The PDK used here is IHP SG13G2 with a modified .lib file: the timing, capacitance and power values were changed, while the .lef, .gds and wire RC files are unchanged. All results below are for the modified .lib, and differ from what the original PDK gives.

$ cat src/rtl/fc_input_feeder_pkg.sv
// fc_input_feeder_pkg: shared types and default sizes for the CNN-to-FC input feeder
// Contents: default geometry, watchdog limit, timeout class code, word type and FSM state type.
// Optional feature macro: FC_FEEDER_TIMEOUT_EN (consumes TIMEOUT_CYCLES).
package fc_input_feeder_pkg;
  localparam int DEF_INPUT_SIZE = 120;
  localparam int DEF_WORD_SIZE = 16;
  localparam int DEF_CNT_WIDTH = 7;
  localparam int TIMEOUT_CYCLES = 4096;
  localparam logic [3:0] CLASS_TIMEOUT = 4'hF;
  typedef logic [DEF_WORD_SIZE-1:0] fc_word_t;
  typedef enum logic [2:0] {FILL, ARM, WAIT, CAPT, RESULT} fc_feed_state_t;
endpackage

$ cat src/rtl/fc_input_feeder_if.sv
// fc_input_feeder_if: feature stream, FC start/done handshake and result port bundle
// master: the feeder (drives in_ready, FC_inputs, CNN_ready, result_*, frame_err, busy)
// slave:  the environment (drives in_valid/in_data/in_last, FC_output, done, result_ready)
interface fc_input_feeder_if
  import fc_input_feeder_pkg::*;
#(
  parameter int FC_INPUT_SIZE = DEF_INPUT_SIZE,
  parameter int WORD_SIZE = DEF_WORD_SIZE
);
  logic in_valid;
  logic [WORD_SIZE-1:0] in_data;
  logic in_last;
  logic in_ready;
  logic [0:FC_INPUT_SIZE-1][WORD_SIZE-1:0] FC_inputs;
  logic CNN_ready;
  logic [3:0] FC_output;
  logic done;
  logic result_valid;
  logic [3:0] result_class;
  logic result_ready;
  logic frame_err;
  logic busy;
  modport master (
    input in_valid, in_data, in_last, FC_output, done, result_ready,
    output in_ready, FC_inputs, CNN_ready, result_valid, result_class, frame_err, busy
  );
  modport slave (
    output in_valid, in_data, in_last, FC_output, done, result_ready,
    input in_ready, FC_inputs, CNN_ready, result_valid, result_class, frame_err, busy
  );
endinterface

$ cat src/rtl/fc_input_feeder_frame_buffer.sv
// fc_frame_buffer: feature-vector register array with single write port and full packed read-out
// Ports: clk, rst_n (async active-low), clr_i (sync clear-all), we_i/waddr_i/wdata_i (write),
//        rdata_o (whole array, entry 0 leftmost).
module fc_frame_buffer
  import fc_input_feeder_pkg::*;
#(
  parameter int DEPTH = DEF_INPUT_SIZE,
  parameter int WIDTH = DEF_WORD_SIZE,
  parameter int AW = DEF_CNT_WIDTH
) (
  input  logic clk,
  input  logic rst_n,
  input  logic clr_i,
  input  logic we_i,
  input  logic [AW-1:0] waddr_i,
  input  logic [WIDTH-1:0] wdata_i,
  output logic [0:DEPTH-1][WIDTH-1:0] rdata_o
);
  logic [0:DEPTH-1][WIDTH-1:0] mem_q;
  always_ff @(posedge clk or negedge rst_n)
    if (!rst_n) mem_q <= '0;
    else if (clr_i) mem_q <= '0;
    else if (we_i) mem_q[waddr_i] <= wdata_i;
  assign rdata_o = mem_q;
endmodule

$ cat src/rtl/fc_input_feeder.sv
// fc_input_feeder: gathers a CNN feature frame, starts the FC block and returns its class index
// Ports: clk, rst (async active-low), bus (fc_input_feeder_if.master: feature stream in,
//        FC_inputs/CNN_ready/FC_output/done to the FC block, result valid/ready out, frame_err, busy).
// Optional feature macro: FC_FEEDER_TIMEOUT_EN adds a WAIT watchdog that forces class 4'hF.
module fc_input_feeder
  import fc_input_feeder_pkg::*;
#(
  parameter int FC_INPUT_SIZE = DEF_INPUT_SIZE,
  parameter int WORD_SIZE = DEF_WORD_SIZE,
  parameter int CNT_WIDTH = DEF_CNT_WIDTH
) (
  input logic clk,
  input logic rst,
  fc_input_feeder_if.master bus
);
  localparam logic [CNT_WIDTH-1:0] LAST_IDX = CNT_WIDTH'(FC_INPUT_SIZE - 1);
  fc_feed_state_t state_q, state_d;
  logic [CNT_WIDTH-1:0] count_q, count_d;
  logic [3:0] class_q, class_d;
  logic in_ready_q, done_q, frame_err_q, frame_err_d;
  logic accept, at_last, done_rise, clr, to_hit, to_q;
  assign accept = bus.in_valid & in_ready_q;
  assign at_last = count_q == LAST_IDX;
  // done_q tracks done every cycle, so a level already high at ARM never looks like an edge in WAIT
  assign done_rise = bus.done & ~done_q;
`ifdef FC_FEEDER_TIMEOUT_EN
  localparam int WDW = $clog2(TIMEOUT_CYCLES + 1);
  logic [WDW-1:0] wd_q;
  logic timeout_q;
  logic [4:0] status;
  assign to_hit = (state_q == WAIT) && !done_rise && (wd_q == WDW'(TIMEOUT_CYCLES - 1));
  assign status = {timeout_q, frame_err_q, state_q};
  // to_q marks that the pending capture comes from the watchdog rather than the FC block
  always_ff @(posedge clk or negedge rst)
    if (!rst) begin
      wd_q <= '0;
      to_q <= 1'b0;
      timeout_q <= 1'b0;
    end else begin
      wd_q <= (state_q == WAIT) ? wd_q + 1'b1 : '0;
      to_q <= to_hit | (to_q & (state_q != RESULT));
      timeout_q <= timeout_q | to_hit;
    end
`else
  assign to_hit = 1'b0;
  assign to_q = 1'b0;
`endif
  always_comb begin
    state_d = state_q;
    count_d = count_q;
    class_d = class_q;
    frame_err_d = frame_err_q;
    clr = 1'b0;
    case (state_q)
      FILL: if (accept) begin
        count_d = at_last ? count_q : count_q + 1'b1;
        if (bus.in_last | at_last) begin
          state_d = ARM;
          frame_err_d = frame_err_q | (bus.in_last ^ at_last);
        end
      end
      ARM: state_d = WAIT;
      WAIT: state_d = (done_rise | to_hit) ? CAPT : WAIT;
      CAPT: begin
        class_d = to_q ? CLASS_TIMEOUT : bus.FC_output;
        state_d = RESULT;
      end
      RESULT: if (bus.result_ready) begin
        clr = 1'b1;
        count_d = '0;
        state_d = FILL;
      end
      default: state_d = FILL;
    endcase
  end
  always_ff @(posedge clk or negedge rst)
    if (!rst) begin
      state_q <= FILL;
      count_q <= '0;
      class_q <= '0;
      in_ready_q <= 1'b0;
      done_q <= 1'b0;
      frame_err_q <= 1'b0;
    end else begin
      state_q <= state_d;
      count_q <= count_d;
      class_q <= class_d;
      in_ready_q <= state_d == FILL;
      done_q <= bus.done;
      frame_err_q <= frame_err_d;
    end
  // Short frames need no explicit zero-fill: the buffer is cleared on every result hand-off
  fc_frame_buffer #(.DEPTH(FC_INPUT_SIZE), .WIDTH(WORD_SIZE), .AW(CNT_WIDTH)) u_buf (
    .clk(clk),
    .rst_n(rst),
    .clr_i(clr),
    .we_i(accept),
    .waddr_i(count_q),
    .wdata_i(bus.in_data),
    .rdata_o(bus.FC_inputs)
  );
  assign bus.in_ready = in_ready_q;
  assign bus.CNN_ready = state_q == ARM;
  assign bus.busy = state_q != FILL;
  assign bus.result_valid = state_q == RESULT;
  assign bus.result_class = class_q;
  assign bus.frame_err = frame_err_q;
endmodule

$ cat src/flat_wrapper.sv
// flat-port wrapper written by rule: the top's interface ports become plain ports
module fc_input_feeder_flat import fc_input_feeder_pkg::*;
#(
  parameter int FC_INPUT_SIZE = DEF_INPUT_SIZE,
  parameter int WORD_SIZE = DEF_WORD_SIZE,
  parameter int CNT_WIDTH = DEF_CNT_WIDTH
)
  (clk, rst, bus_in_valid, bus_in_data, bus_in_last, bus_FC_output, bus_done, bus_result_ready, bus_in_ready, bus_FC_inputs, bus_CNN_ready, bus_result_valid, bus_result_class, bus_frame_err, bus_busy);
  fc_input_feeder_if #(.FC_INPUT_SIZE(FC_INPUT_SIZE), .WORD_SIZE(WORD_SIZE)) bus_i ();
  input logic clk;
  input logic rst;
  input wire logic [$bits(bus_i.in_valid)-1:0] bus_in_valid;
  input wire logic [$bits(bus_i.in_data)-1:0] bus_in_data;
  input wire logic [$bits(bus_i.in_last)-1:0] bus_in_last;
  input wire logic [$bits(bus_i.FC_output)-1:0] bus_FC_output;
  input wire logic [$bits(bus_i.done)-1:0] bus_done;
  input wire logic [$bits(bus_i.result_ready)-1:0] bus_result_ready;
  output wire logic [$bits(bus_i.in_ready)-1:0] bus_in_ready;
  output wire logic [$bits(bus_i.FC_inputs)-1:0] bus_FC_inputs;
  output wire logic [$bits(bus_i.CNN_ready)-1:0] bus_CNN_ready;
  output wire logic [$bits(bus_i.result_valid)-1:0] bus_result_valid;
  output wire logic [$bits(bus_i.result_class)-1:0] bus_result_class;
  output wire logic [$bits(bus_i.frame_err)-1:0] bus_frame_err;
  output wire logic [$bits(bus_i.busy)-1:0] bus_busy;
  assign bus_i.in_valid = bus_in_valid;
  assign bus_i.in_data = bus_in_data;
  assign bus_i.in_last = bus_in_last;
  assign bus_i.FC_output = bus_FC_output;
  assign bus_i.done = bus_done;
  assign bus_i.result_ready = bus_result_ready;
  assign bus_in_ready = bus_i.in_ready;
  assign bus_FC_inputs = bus_i.FC_inputs;
  assign bus_CNN_ready = bus_i.CNN_ready;
  assign bus_result_valid = bus_i.result_valid;
  assign bus_result_class = bus_i.result_class;
  assign bus_frame_err = bus_i.frame_err;
  assign bus_busy = bus_i.busy;
  fc_input_feeder #(.FC_INPUT_SIZE(FC_INPUT_SIZE), .WORD_SIZE(WORD_SIZE), .CNT_WIDTH(CNT_WIDTH)) u_core (.clk(clk), .rst(rst), .bus(bus_i));
endmodule
$ cat config.mk
export PLATFORM = ihp-sg13g2
export DESIGN_NAME = fc_input_feeder_flat
export DESIGN_NICKNAME = d
export VERILOG_FILES = /design/src/rtl/fc_input_feeder_pkg.sv /design/src/rtl/fc_input_feeder_if.sv /design/src/rtl/fc_input_feeder_frame_buffer.sv /design/src/rtl/fc_input_feeder.sv /design/src/flat_wrapper.sv
export SDC_FILE = /design/constraint.sdc
export NUM_CORES = 2
export LEC_CHECK = 0
export ABC_AREA = 1
export BUFFER_PORTS_ARGS = -buffer_cell sg13g2_buf_2
export CORE_AREA = 24 24 651 654
export DETAILED_ROUTE_END_ITERATION = 7
export DIE_AREA = 0 0 675 678
export HOLD_SLACK_MARGIN = 0.05
export LIB_FILES = /design/modified/sg13g2_stdcell_typ_1p20V_25C.lib
export PLACE_DENSITY = 0.7
export SLEW_MARGIN = 20
export SYNTH_ARGS = -nofsm -noshare
export SYNTH_HDL_FRONTEND = slang
export SYNTH_SLANG_ARGS = --single-unit
$ cat constraint.sdc
create_clock -name clk -period 1.1 [get_ports clk]
set_input_delay 0.22 -clock clk [delete_from_list [all_inputs] [get_ports clk]]
set_output_delay 0.22 -clock clk [all_outputs]
set_load 0.01 [all_outputs]
$ cat ihp-sg13g2_excerpts/config.mk
# From ihp-sg13g2/config.mk (excerpt)
# A value set with ?= is a default, which the design's own settings replace.
export DONT_USE_CELLS += \
sg13g2_lgcp_1 \
sg13g2_sighold \
sg13g2_slgcp_1 \
sg13g2_dfrbp_2
export IO_PLACER_V ?= Metal2
export IO_PLACER_H ?= Metal3
export CORE_MARGIN ?= 17.5
export PLACE_DENSITY ?= 0.65
export MIN_ROUTING_LAYER    ?= Metal2
export MAX_ROUTING_LAYER    ?= Metal5
$ cat ihp-sg13g2_excerpts/tech.lef
# From ihp-sg13g2/lef/sg13g2_tech.lef (excerpt)
LAYER Metal2
  TYPE ROUTING ;
  DIRECTION VERTICAL ;
  PITCH 0.48 ;
  WIDTH 0.20 ;
END Metal2
LAYER Metal3
  TYPE ROUTING ;
  DIRECTION HORIZONTAL ;
  PITCH 0.42 ;
  WIDTH 0.20 ;
END Metal3
LAYER Metal4
  TYPE ROUTING ;
  DIRECTION VERTICAL ;
  PITCH 0.48 ;
  WIDTH 0.20 ;
END Metal4
LAYER Metal5
  TYPE ROUTING ;
  DIRECTION HORIZONTAL ;
  PITCH 0.42 ;
  WIDTH 0.20 ;
END Metal5
# From ihp-sg13g2/lef/sg13g2_stdcell.lef (excerpt)
SITE CoreSite
  CLASS CORE ;
  SIZE 0.48 BY 3.78 ;
END CoreSite
$ cat ihp-sg13g2_excerpts/setRC.tcl
# From ihp-sg13g2/setRC.tcl (excerpt)
# kohm/um and pF/um, for estimates until the routed wires are extracted.
set_layer_rc -layer Metal2 -resistance 2.53519E-03 -capacitance 1.69121E-04
set_layer_rc -layer Metal3 -resistance 1.54329E-03 -capacitance 1.82832E-04
set_layer_rc -layer Metal4 -resistance 6.31424E-04 -capacitance 1.66454E-04
set_layer_rc -layer Metal5 -resistance 6.84051E-04 -capacitance 8.57431E-05
set_wire_rc -signal -resistance 2.07259E-03 -capacitance 1.73072E-04
set_wire_rc -clock -resistance 2.48603E-03 -capacitance 1.44812E-04
$ cat ihp-sg13g2_excerpts/modified/cells.lib
/* modified .lib: these are not the original PDK's values */
/* Excerpt of the modified library that the flow read. It holds, for a selection of cell families,
   the type with the most instances after synthesis. Some cells of the worst setup path after
   synthesis are included. Delay tables are given for some arcs of that path, cut to the rows and
   columns near its slews and loads. Further tables are examples, with their first few index points
   only. Everything else is left out. */
/* /design/modified/sg13g2_stdcell_typ_1p20V_25C.lib (modified) */
library (sg13g2_stdcell_typ_1p20V_25C) {
  delay_model : table_lookup;
  capacitive_load_unit (1,pf);
  leakage_power_unit : "1pW";
  time_unit : "1ns";
  voltage_unit : "1V";
  nom_voltage : 1.2;
  power_lut_template (POWER_7x7ds1) {
    variable_1 : input_transition_time;
    variable_2 : total_output_net_capacitance;
  }
  lu_table_template (TIMING_DELAY_7x7ds1) {
    variable_1 : input_net_transition;
    variable_2 : total_output_net_capacitance;
  }
  power_lut_template (passive_POWER_7x1ds1) {
    variable_1 : input_transition_time;
  }
  cell (sg13g2_a21oi_1) {
    area : 9.072;
    cell_leakage_power : 204.914;
    pin (Y) {
      direction : "output";
      function : "!((A1*A2)+B1)";
      timing () {
        related_pin : "A1";
        timing_sense : negative_unate;
        timing_type : combinational;
        cell_rise (TIMING_DELAY_7x7ds1) {
          index_1 ("0.0186, 0.0966, 0.174");
          index_2 ("0.001, 0.0234");
          values ( \
            "0.0440956, 0.167981", \
            "0.0682889, 0.198492", \
            "0.0815324, 0.224145" \
          );
        }
      }
    }
    pin (A1) {
      direction : "input";
      capacitance : 0.00268239;
    }
    pin (A2) {
      direction : "input";
      capacitance : 0.00271405;
    }
    pin (B1) {
      direction : "input";
      capacitance : 0.00256168;
    }
  }
  cell (sg13g2_buf_4) {
    area : 14.5152;
    cell_leakage_power : 553.261;
    pin (X) {
      direction : "output";
      function : "A";
    }
    pin (A) {
      direction : "input";
      capacitance : 0.00399832;
    }
  }
  cell (sg13g2_buf_8) {
    area : 23.5872;
    pin (X) {
      direction : "output";
      function : "A";
      timing () {
        related_pin : "A";
        timing_sense : positive_unate;
        timing_type : combinational;
        cell_rise (TIMING_DELAY_7x7ds1) {
          index_1 ("0.0186, 0.0966");
          index_2 ("0.001, 0.1872");
          values ( \
            "0.03017, 0.0695039", \
            "0.0505864, 0.0905553" \
          );
        }
      }
    }
    pin (A) {
      direction : "input";
      capacitance : 0.00925104;
    }
  }
  cell (sg13g2_dfrbpq_1) {
    area : 48.9888;
    cell_leakage_power : 699.407;
    pin (Q) {
      direction : "output";
      function : "IQ";
      timing () {
        related_pin : "CLK";
        timing_sense : non_unate;
        timing_type : rising_edge;
        cell_rise (TIMING_DELAY_7x7ds1) {
          index_1 ("0.0186, 0.0966, 0.174");
          index_2 ("0.001, 0.0234");
          values ( \
            "0.142244, 0.201616", \
            "0.176434, 0.236329", \
            "0.199792, 0.259578" \
          );
        }
      }
    }
    pin (CLK) {
      direction : "input";
      capacitance : 0.00235423;
      internal_power () {
        rise_power (passive_POWER_7x1ds1) {
          index_1 ("0.0186, 0.0966");
          values ( \
            "0.0177853, 0.0171634" \
          );
        }
      }
    }
    pin (D) {
      direction : "input";
      capacitance : 0.00120668;
    }
    pin (RESET_B) {
      direction : "input";
      capacitance : 0.00432366;
    }
    ff (IQ,IQN) {
      clear : "RESET_B'";
      clocked_on : "CLK";
      next_state : "D";
    }
  }
  cell (sg13g2_inv_1) {
    area : 5.4432;
    cell_leakage_power : 130.417;
    pin (Y) {
      direction : "output";
      function : "!(A)";
      timing () {
        related_pin : "A";
        timing_sense : negative_unate;
        timing_type : combinational;
        cell_rise (TIMING_DELAY_7x7ds1) {
          index_1 ("0.0186, 0.0966, 0.174");
          index_2 ("0.001, 0.0234");
          values ( \
            "0.0117219, 0.0483912", \
            "0.022705, 0.072606", \
            "0.0281918, 0.0917871" \
          );
        }
      }
    }
    pin (A) {
      direction : "input";
      capacitance : 0.00329757;
    }
  }
  cell (sg13g2_mux2_1) {
    area : 18.144;
    cell_leakage_power : 561.653;
    pin (X) {
      direction : "output";
      function : "(!S*A0)+(S*A1)";
      timing () {
        related_pin : "A0";
        timing_sense : positive_unate;
        timing_type : combinational;
        cell_rise (TIMING_DELAY_7x7ds1) {
          index_1 ("0.0186, 0.0966");
          index_2 ("0.001, 0.0234, 0.039");
          values ( \
            "0.0676534, 0.128128, 0.16614", \
            "0.0980647, 0.158824, 0.196918" \
          );
        }
      }
    }
    pin (A0) {
      direction : "input";
      capacitance : 0.00236347;
    }
    pin (A1) {
      direction : "input";
      capacitance : 0.00245192;
    }
    pin (S) {
      direction : "input";
      capacitance : 0.00429276;
    }
  }
  cell (sg13g2_nand2_1) {
    area : 7.2576;
    cell_leakage_power : 187.677;
    pin (Y) {
      direction : "output";
      function : "!(A*B)";
      internal_power () {
        related_pin : "B";
        rise_power (POWER_7x7ds1) {
          index_1 ("0.0186, 0.0966, 0.174");
          index_2 ("0.001, 0.0234, 0.039");
          values ( \
            "0.00347185, 0.00373445, 0.00369052", \
            "0.00320033, 0.00349216, 0.00350141", \
            "0.0034074, 0.0033824, 0.00344845" \
          );
        }
      }
    }
    pin (A) {
      direction : "input";
      capacitance : 0.00305909;
    }
    pin (B) {
      direction : "input";
      capacitance : 0.00315681;
    }
  }
  cell (sg13g2_nand2_2) {
    area : 10.8864;
    pin (Y) {
      direction : "output";
      function : "!(A*B)";
      timing () {
        related_pin : "A";
        timing_sense : negative_unate;
        timing_type : combinational;
        cell_fall (TIMING_DELAY_7x7ds1) {
          index_1 ("0.0186, 0.0966");
          index_2 ("0.001, 0.0468");
          values ( \
            "0.0238727, 0.110499", \
            "0.0418512, 0.146101" \
          );
        }
      }
    }
    pin (A) {
      direction : "input";
      capacitance : 0.00592712;
    }
    pin (B) {
      direction : "input";
      capacitance : 0.00605592;
    }
  }
  cell (sg13g2_nor2_1) {
    area : 7.2576;
    cell_leakage_power : 232.186;
    pin (Y) {
      direction : "output";
      function : "!(A+B)";
    }
    pin (A) {
      direction : "input";
      capacitance : 0.00304068;
    }
    pin (B) {
      direction : "input";
      capacitance : 0.00291906;
    }
  }
  cell (sg13g2_nor2_2) {
    area : 10.8864;
    pin (Y) {
      direction : "output";
      function : "!(A+B)";
      timing () {
        related_pin : "B";
        timing_sense : negative_unate;
        timing_type : combinational;
        cell_rise (TIMING_DELAY_7x7ds1) {
          index_1 ("0.0186, 0.0966");
          index_2 ("0.001, 0.0234");
          values ( \
            "0.0291972, 0.0933582", \
            "0.0484898, 0.125247" \
          );
        }
      }
    }
    pin (A) {
      direction : "input";
      capacitance : 0.00580332;
    }
    pin (B) {
      direction : "input";
      capacitance : 0.00560432;
    }
  }
  cell (sg13g2_o21ai_1) {
    area : 9.072;
    cell_leakage_power : 243.149;
    pin (Y) {
      direction : "output";
      function : "!((A1+A2)*B1)";
      timing () {
        related_pin : "A2";
        timing_sense : negative_unate;
        timing_type : combinational;
        cell_fall (TIMING_DELAY_7x7ds1) {
          index_1 ("0.0186, 0.0966");
          index_2 ("0.001, 0.0234");
          values ( \
            "0.0255596, 0.0868874", \
            "0.0406676, 0.109682" \
          );
        }
      }
      internal_power () {
        related_pin : "B1";
        rise_power (POWER_7x7ds1) {
          index_1 ("0.0186, 0.0966");
          index_2 ("0.001, 0.0234, 0.039");
          values ( \
            "0.00324514, 0.00422923, 0.00421462", \
            "0.00295126, 0.00377696, 0.00385163" \
          );
        }
      }
    }
    pin (A1) {
      direction : "input";
      capacitance : 0.00387728;
    }
    pin (A2) {
      direction : "input";
      capacitance : 0.00384169;
    }
    pin (B1) {
      direction : "input";
      capacitance : 0.00369107;
    }
  }
  cell (sg13g2_or2_1) {
    area : 9.072;
    cell_leakage_power : 162.002;
    pin (X) {
      direction : "output";
      function : "(A+B)";
      timing () {
        related_pin : "A";
        timing_sense : positive_unate;
        timing_type : combinational;
        cell_rise (TIMING_DELAY_7x7ds1) {
          index_1 ("0.0186, 0.0966");
          index_2 ("0.001, 0.0234, 0.039");
          values ( \
            "0.0501664, 0.108883, 0.147539", \
            "0.0832421, 0.142425, 0.181127" \
          );
        }
      }
    }
    pin (A) {
      direction : "input";
      capacitance : 0.00249344;
    }
    pin (B) {
      direction : "input";
      capacitance : 0.00232009;
    }
  }
  cell (sg13g2_xnor2_1) {
    area : 14.5152;
    cell_leakage_power : 334.999;
    pin (Y) {
      direction : "output";
      function : "!(A^B)";
      timing () {
        related_pin : "A";
        timing_sense : non_unate;
        timing_type : combinational;
        cell_rise (TIMING_DELAY_7x7ds1) {
          index_1 ("0.0186, 0.0966");
          index_2 ("0.001, 0.0234");
          values ( \
            "0.0397092, 0.136083", \
            "0.0598146, 0.159566" \
          );
        }
      }
    }
    pin (A) {
      direction : "input";
      capacitance : 0.00624019;
    }
    pin (B) {
      direction : "input";
      capacitance : 0.00564802;
    }
  }
}
The following results are with the modified .lib, not the original.
; ---- Use of the excerpt's cells after synthesis
[synth_cell_usage]
columns = lib_cell, n, area_um2
row1 = o21ai_1, 1961, 17790.2
row2 = dfrbpq_1, 1937, 94891.3
row3 = nand2_1, 1345, 9761.5
row4 = inv_1, 533, 2901.2
row5 = buf_4, 310, 4499.7
row6 = nand2_2, 206, 2242.6
row7 = buf_8, 172, 4057.0
row8 = nor2_1, 28, 203.2
row9 = nor2_2, 22, 239.5
row10 = mux2_1, 4, 72.6
row11 = a21oi_1, 2, 18.1
row12 = xnor2_1, 1, 14.5
row13 = or2_1, 1, 9.1
row14 = types not in the excerpt (14), 938, 8981.3
row15 = total, 7460, 145681.8

; ---- Worst setup path after synthesis, arc by arc
; No wires, ideal clock.
[synth_path_start]
path_type = input to register
port_arrival_ns = 0.2200
[synth_path_arcs]
columns = lib_cell, pins, edge_in_out, input_slew_ns, output_load_pF, arc_delay_ns, t_out_ns
row1 = nand2_1, A to Y, rise to fall, 0.0000, 0.0038, 0.0310, 0.2510
row2 = buf_4, A to X, fall to fall, 0.0329, 0.0343, 0.0499, 0.3009
row3 = nor2_2, B to Y, fall to rise, 0.0221, 0.0042, 0.0392, 0.3401
row4 = buf_4, A to X, rise to rise, 0.0338, 0.0350, 0.0577, 0.3978
row5 = nand2_2, A to Y, rise to fall, 0.0280, 0.0038, 0.0315, 0.4293
row6 = buf_4, A to X, fall to fall, 0.0237, 0.0439, 0.0511, 0.4804
row7 = buf_8, A to X, fall to fall, 0.0257, 0.0405, 0.0434, 0.5238
row8 = buf_8, A to X, fall to fall, 0.0166, 0.0363, 0.0402, 0.5640
row9 = o21ai_1, A2 to Y, fall to rise, 0.0156, 0.0042, 0.0518, 0.6158
row10 = buf_4, A to X, rise to rise, 0.0562, 0.0338, 0.0637, 0.6795
row11 = buf_8, A to X, rise to rise, 0.0278, 0.0406, 0.0409, 0.7204
row12 = o21ai_1, A2 to Y, rise to fall, 0.0183, 0.0012, 0.0261, 0.7465
[synth_path_end]
t_arrival_ns = 0.7465
required_ns = 0.9935
path_slack_ns = 0.2470

The following results are with the modified .lib, not the original.
==> metrics.yaml <==
routedWlPerCell_um: 47.30
place_inst: 10470
coreArea_um2: 393400
worst_pin_slew_ns: 0.3635
max-cap-violations: 0
dpl.hpwl_um: 418900
synthesis.nets: 7486
vdd_drop_max_uv: 39440
leakagePower_uw: 28.83
final.setup.tns_ns: 0
grt_max_degree: 9
hold_violations: 0
synthTopCellsByCount: "o21ai_1, dfrbpq_1, nand2_1"
cts_tree: "built"
avgViaCountPerCell: 6.669
dieWidth_um: 675
grt_pass1_wl_um: 687300
numCtsBuffers: 316
grtUsageTotal: 0.1364
ys_seq_area_frac: 0.6514
antenna_found_initial: 7
port_buffers: 1954
clk_pin_slew_ns: 0.01
yosysWarnings: 1
fp.dieH_um: 678
maxSlewViolCount: 0
route.antenna.remaining_nets: 0
hold_path.class: "primary input to flop"
grt.overflow.total: 0
crit_path_start_kind: "flop"
clk_path_buf_depth: 4
finalNonFillerCells: 10860
syn_inst: 7460
taps: 0
dieArea_um2: 457700
syn_area_um2: 145700
min_period_ns: 1.058
required_ns: 1.21
rsz0062_at_grt: "yes"
post-route-drc-count: 0
hold_depth: 4
total_power_uw: 289700
ioPinCount: 1955
yosysTopAreaCell: "dfrbpq_1"
synth_cell_type_count: 27
yosys.area.top_type_share: 0.6514
final-setup-viol-count: 0
gp_congestion: 0.6418
drive_gt1_frac: 0.3436
yosysMostFrequentCell: "o21ai_1"
power.density_nw_per_um2: 1526
first_iter_violations: 6406
layout.nets: 10870
num_rows: 166
drv_fanout: 0
area_delta_synth_final_pct: 30.30
ff2ff_path_depth: 9
start_util: 0.3704
synth_area_leaders: "dfrbpq_1, o21ai_1, nand2_1"
postSynthAreaPerCell_um2: 19.53
clkSinkCount: 1937
clockRootBuffer: "buf_16"
drt-total-wl_um: 513400
synth_top_flop_cell: "dfrbpq_1"
ys_ff_latch: 1937
pre_cts_slack_ns: -0.1753
clock_latency_ns: 0.22
worstSetupEndpointType: "flop"
htree_levels: 6
critPathArrivalTime_ns: 1.16
dr_total_vias: 72390
skew_ns: 0.01412
drt_pass1_iterations: 7
crit_fanout: 5
max_freq_mhz: 945.2
fin_ws_ns: 0.04198
max_slew_margin: 0.8550
status: "complete, no violations"
min_period_over_period: 0.9618
critPathKind: "flop to flop"
first_global_vias: 70060
==> layer usage <==
metal / track usage / routed length (um) / part of all wire
Metal2: 0.3140 / 239600 / 0.47
Metal3: 0.2270 / 236700 / 0.46
Metal4: 0.01210 / 35520 / 0.069
Metal5: 0.0008208 / 1561 / 0.0030
==> path summary, 6_finish.rpt <==
path	start	endpoint	slack, ns
setup reg to reg	u_core.count_q[6]$_DFFE_PN0P_	u_core.bus.frame_err$_DFFE_PN0P_	0.04
hold / removal	bus_in_data[11]	u_core.u_buf.rdata_o[843]$_DFFE_PN0P_	0.22
min in group asynchronous	rst	u_core.u_buf.rdata_o[471]$_DFFE_PN0P_	0.34
setup / recovery	u_core.count_q[6]$_DFFE_PN0P_	u_core.bus.frame_err$_DFFE_PN0P_	0.04
max in group asynchronous	rst	u_core.u_buf.rdata_o[973]$_DFFE_PN0P_	0.42
hold reg to reg	u_core.u_buf.rdata_o[695]$_DFFE_PN0P_	u_core.u_buf.rdata_o[695]$_DFFE_PN0P_	0.24
==> layout make-up <==
cell class / instances / area [um2]
Antenna cell: 1 / 5.443
Clock buffer: 330 / 14950
Timing Repair Buffer: 3816 / 40380
Clock inverter: 1 / 7.258
Multi-Input combinational cell: 4157 / 35900
Sequential cell: 1937 / 94900
Fill cell: 21320 / 203500
Inverter: 613 / 3678
==> worst max-delay path, cell delays in order, from the launching register on <==
cell	delay [ns]
dfrbpq_1	0.22
nand2_1	0.07
inv_1	0.05
nand2_2	0.05
buf_1	0.07
nor2_2	0.11
o21ai_1	0.11
nand2b_1	0.11
buf_1	0.10
nand2b_1	0.05
==> power breakdown <==
part / switching, uW / internal, uW
clock: 21800 / 44200
combinational: 19000 / 16400
sequential: 6820 / 181000
==> through the flow <==
stage | util | hold slack (ns) | cell area, um2
final | 0.4826 | 0.2159 | 189800
after global routing | 0.4826 | 0.09506 | 189800
after CTS | 0.4808 | 0.09186 | 189100
after detailed placement | 0.4421 | 0.2322 | 173900
after global placement | 0.4420 | 0.2315 | 173900
after floorplan | - | 0.2438 | 145700
==> cell usage in the layout (no fill, tap or decap), drive strengths merged <==
| cell | count |
|---|---|
| nand3b | 2 |
| dfrbpq | 1937 |
| nand3 | 571 |
| xnor2 | 1 |
| nand2 | 1551 |
| antennanp | 1 |
| nor2 | 50 |
| mux2 | 4 |
| o21ai | 1961 |
| or2 | 1 |
| nor3 | 4 |
| nand2b | 5 |
| a21oi | 2 |
| nor2b | 5 |
| inv | 614 |
| buf | 4139 |
| dlygate4sd3 | 7 |
==> kinds of logic after synthesis <==
kind of cell           Yosys count  synth area share
AND/OR/NAND/NOR               2189            0.1223
multiplexers                     4         0.0004982
AO/OA/AOI/OAI                 1963            0.1222
buffers and inverters         1366            0.1035
flip-flops                    1937            0.6514
XOR/XNOR                         1        0.00009964
==> sequential cells by signal, indices dropped and copies added, names as in the netlist <==
register and count:
u_core.bus.in_ready 1, u_core.bus.frame_err 1, u_core.u_buf.rdata_o 1920, u_core.count_q 7, u_core.bus.result_class 4, u_core.done_q 1, u_core.state_q 3
==> timing repair <==
item,in CTS,in global routing
setup buffers,11,36
pin swaps,5,31
endpoints found under the setup margin,695,707
hold buffers,7,0
hold endpoints to repair,8,0
resized for setup,15,102
Note: power is estimated with default switching activity, not from simulation.
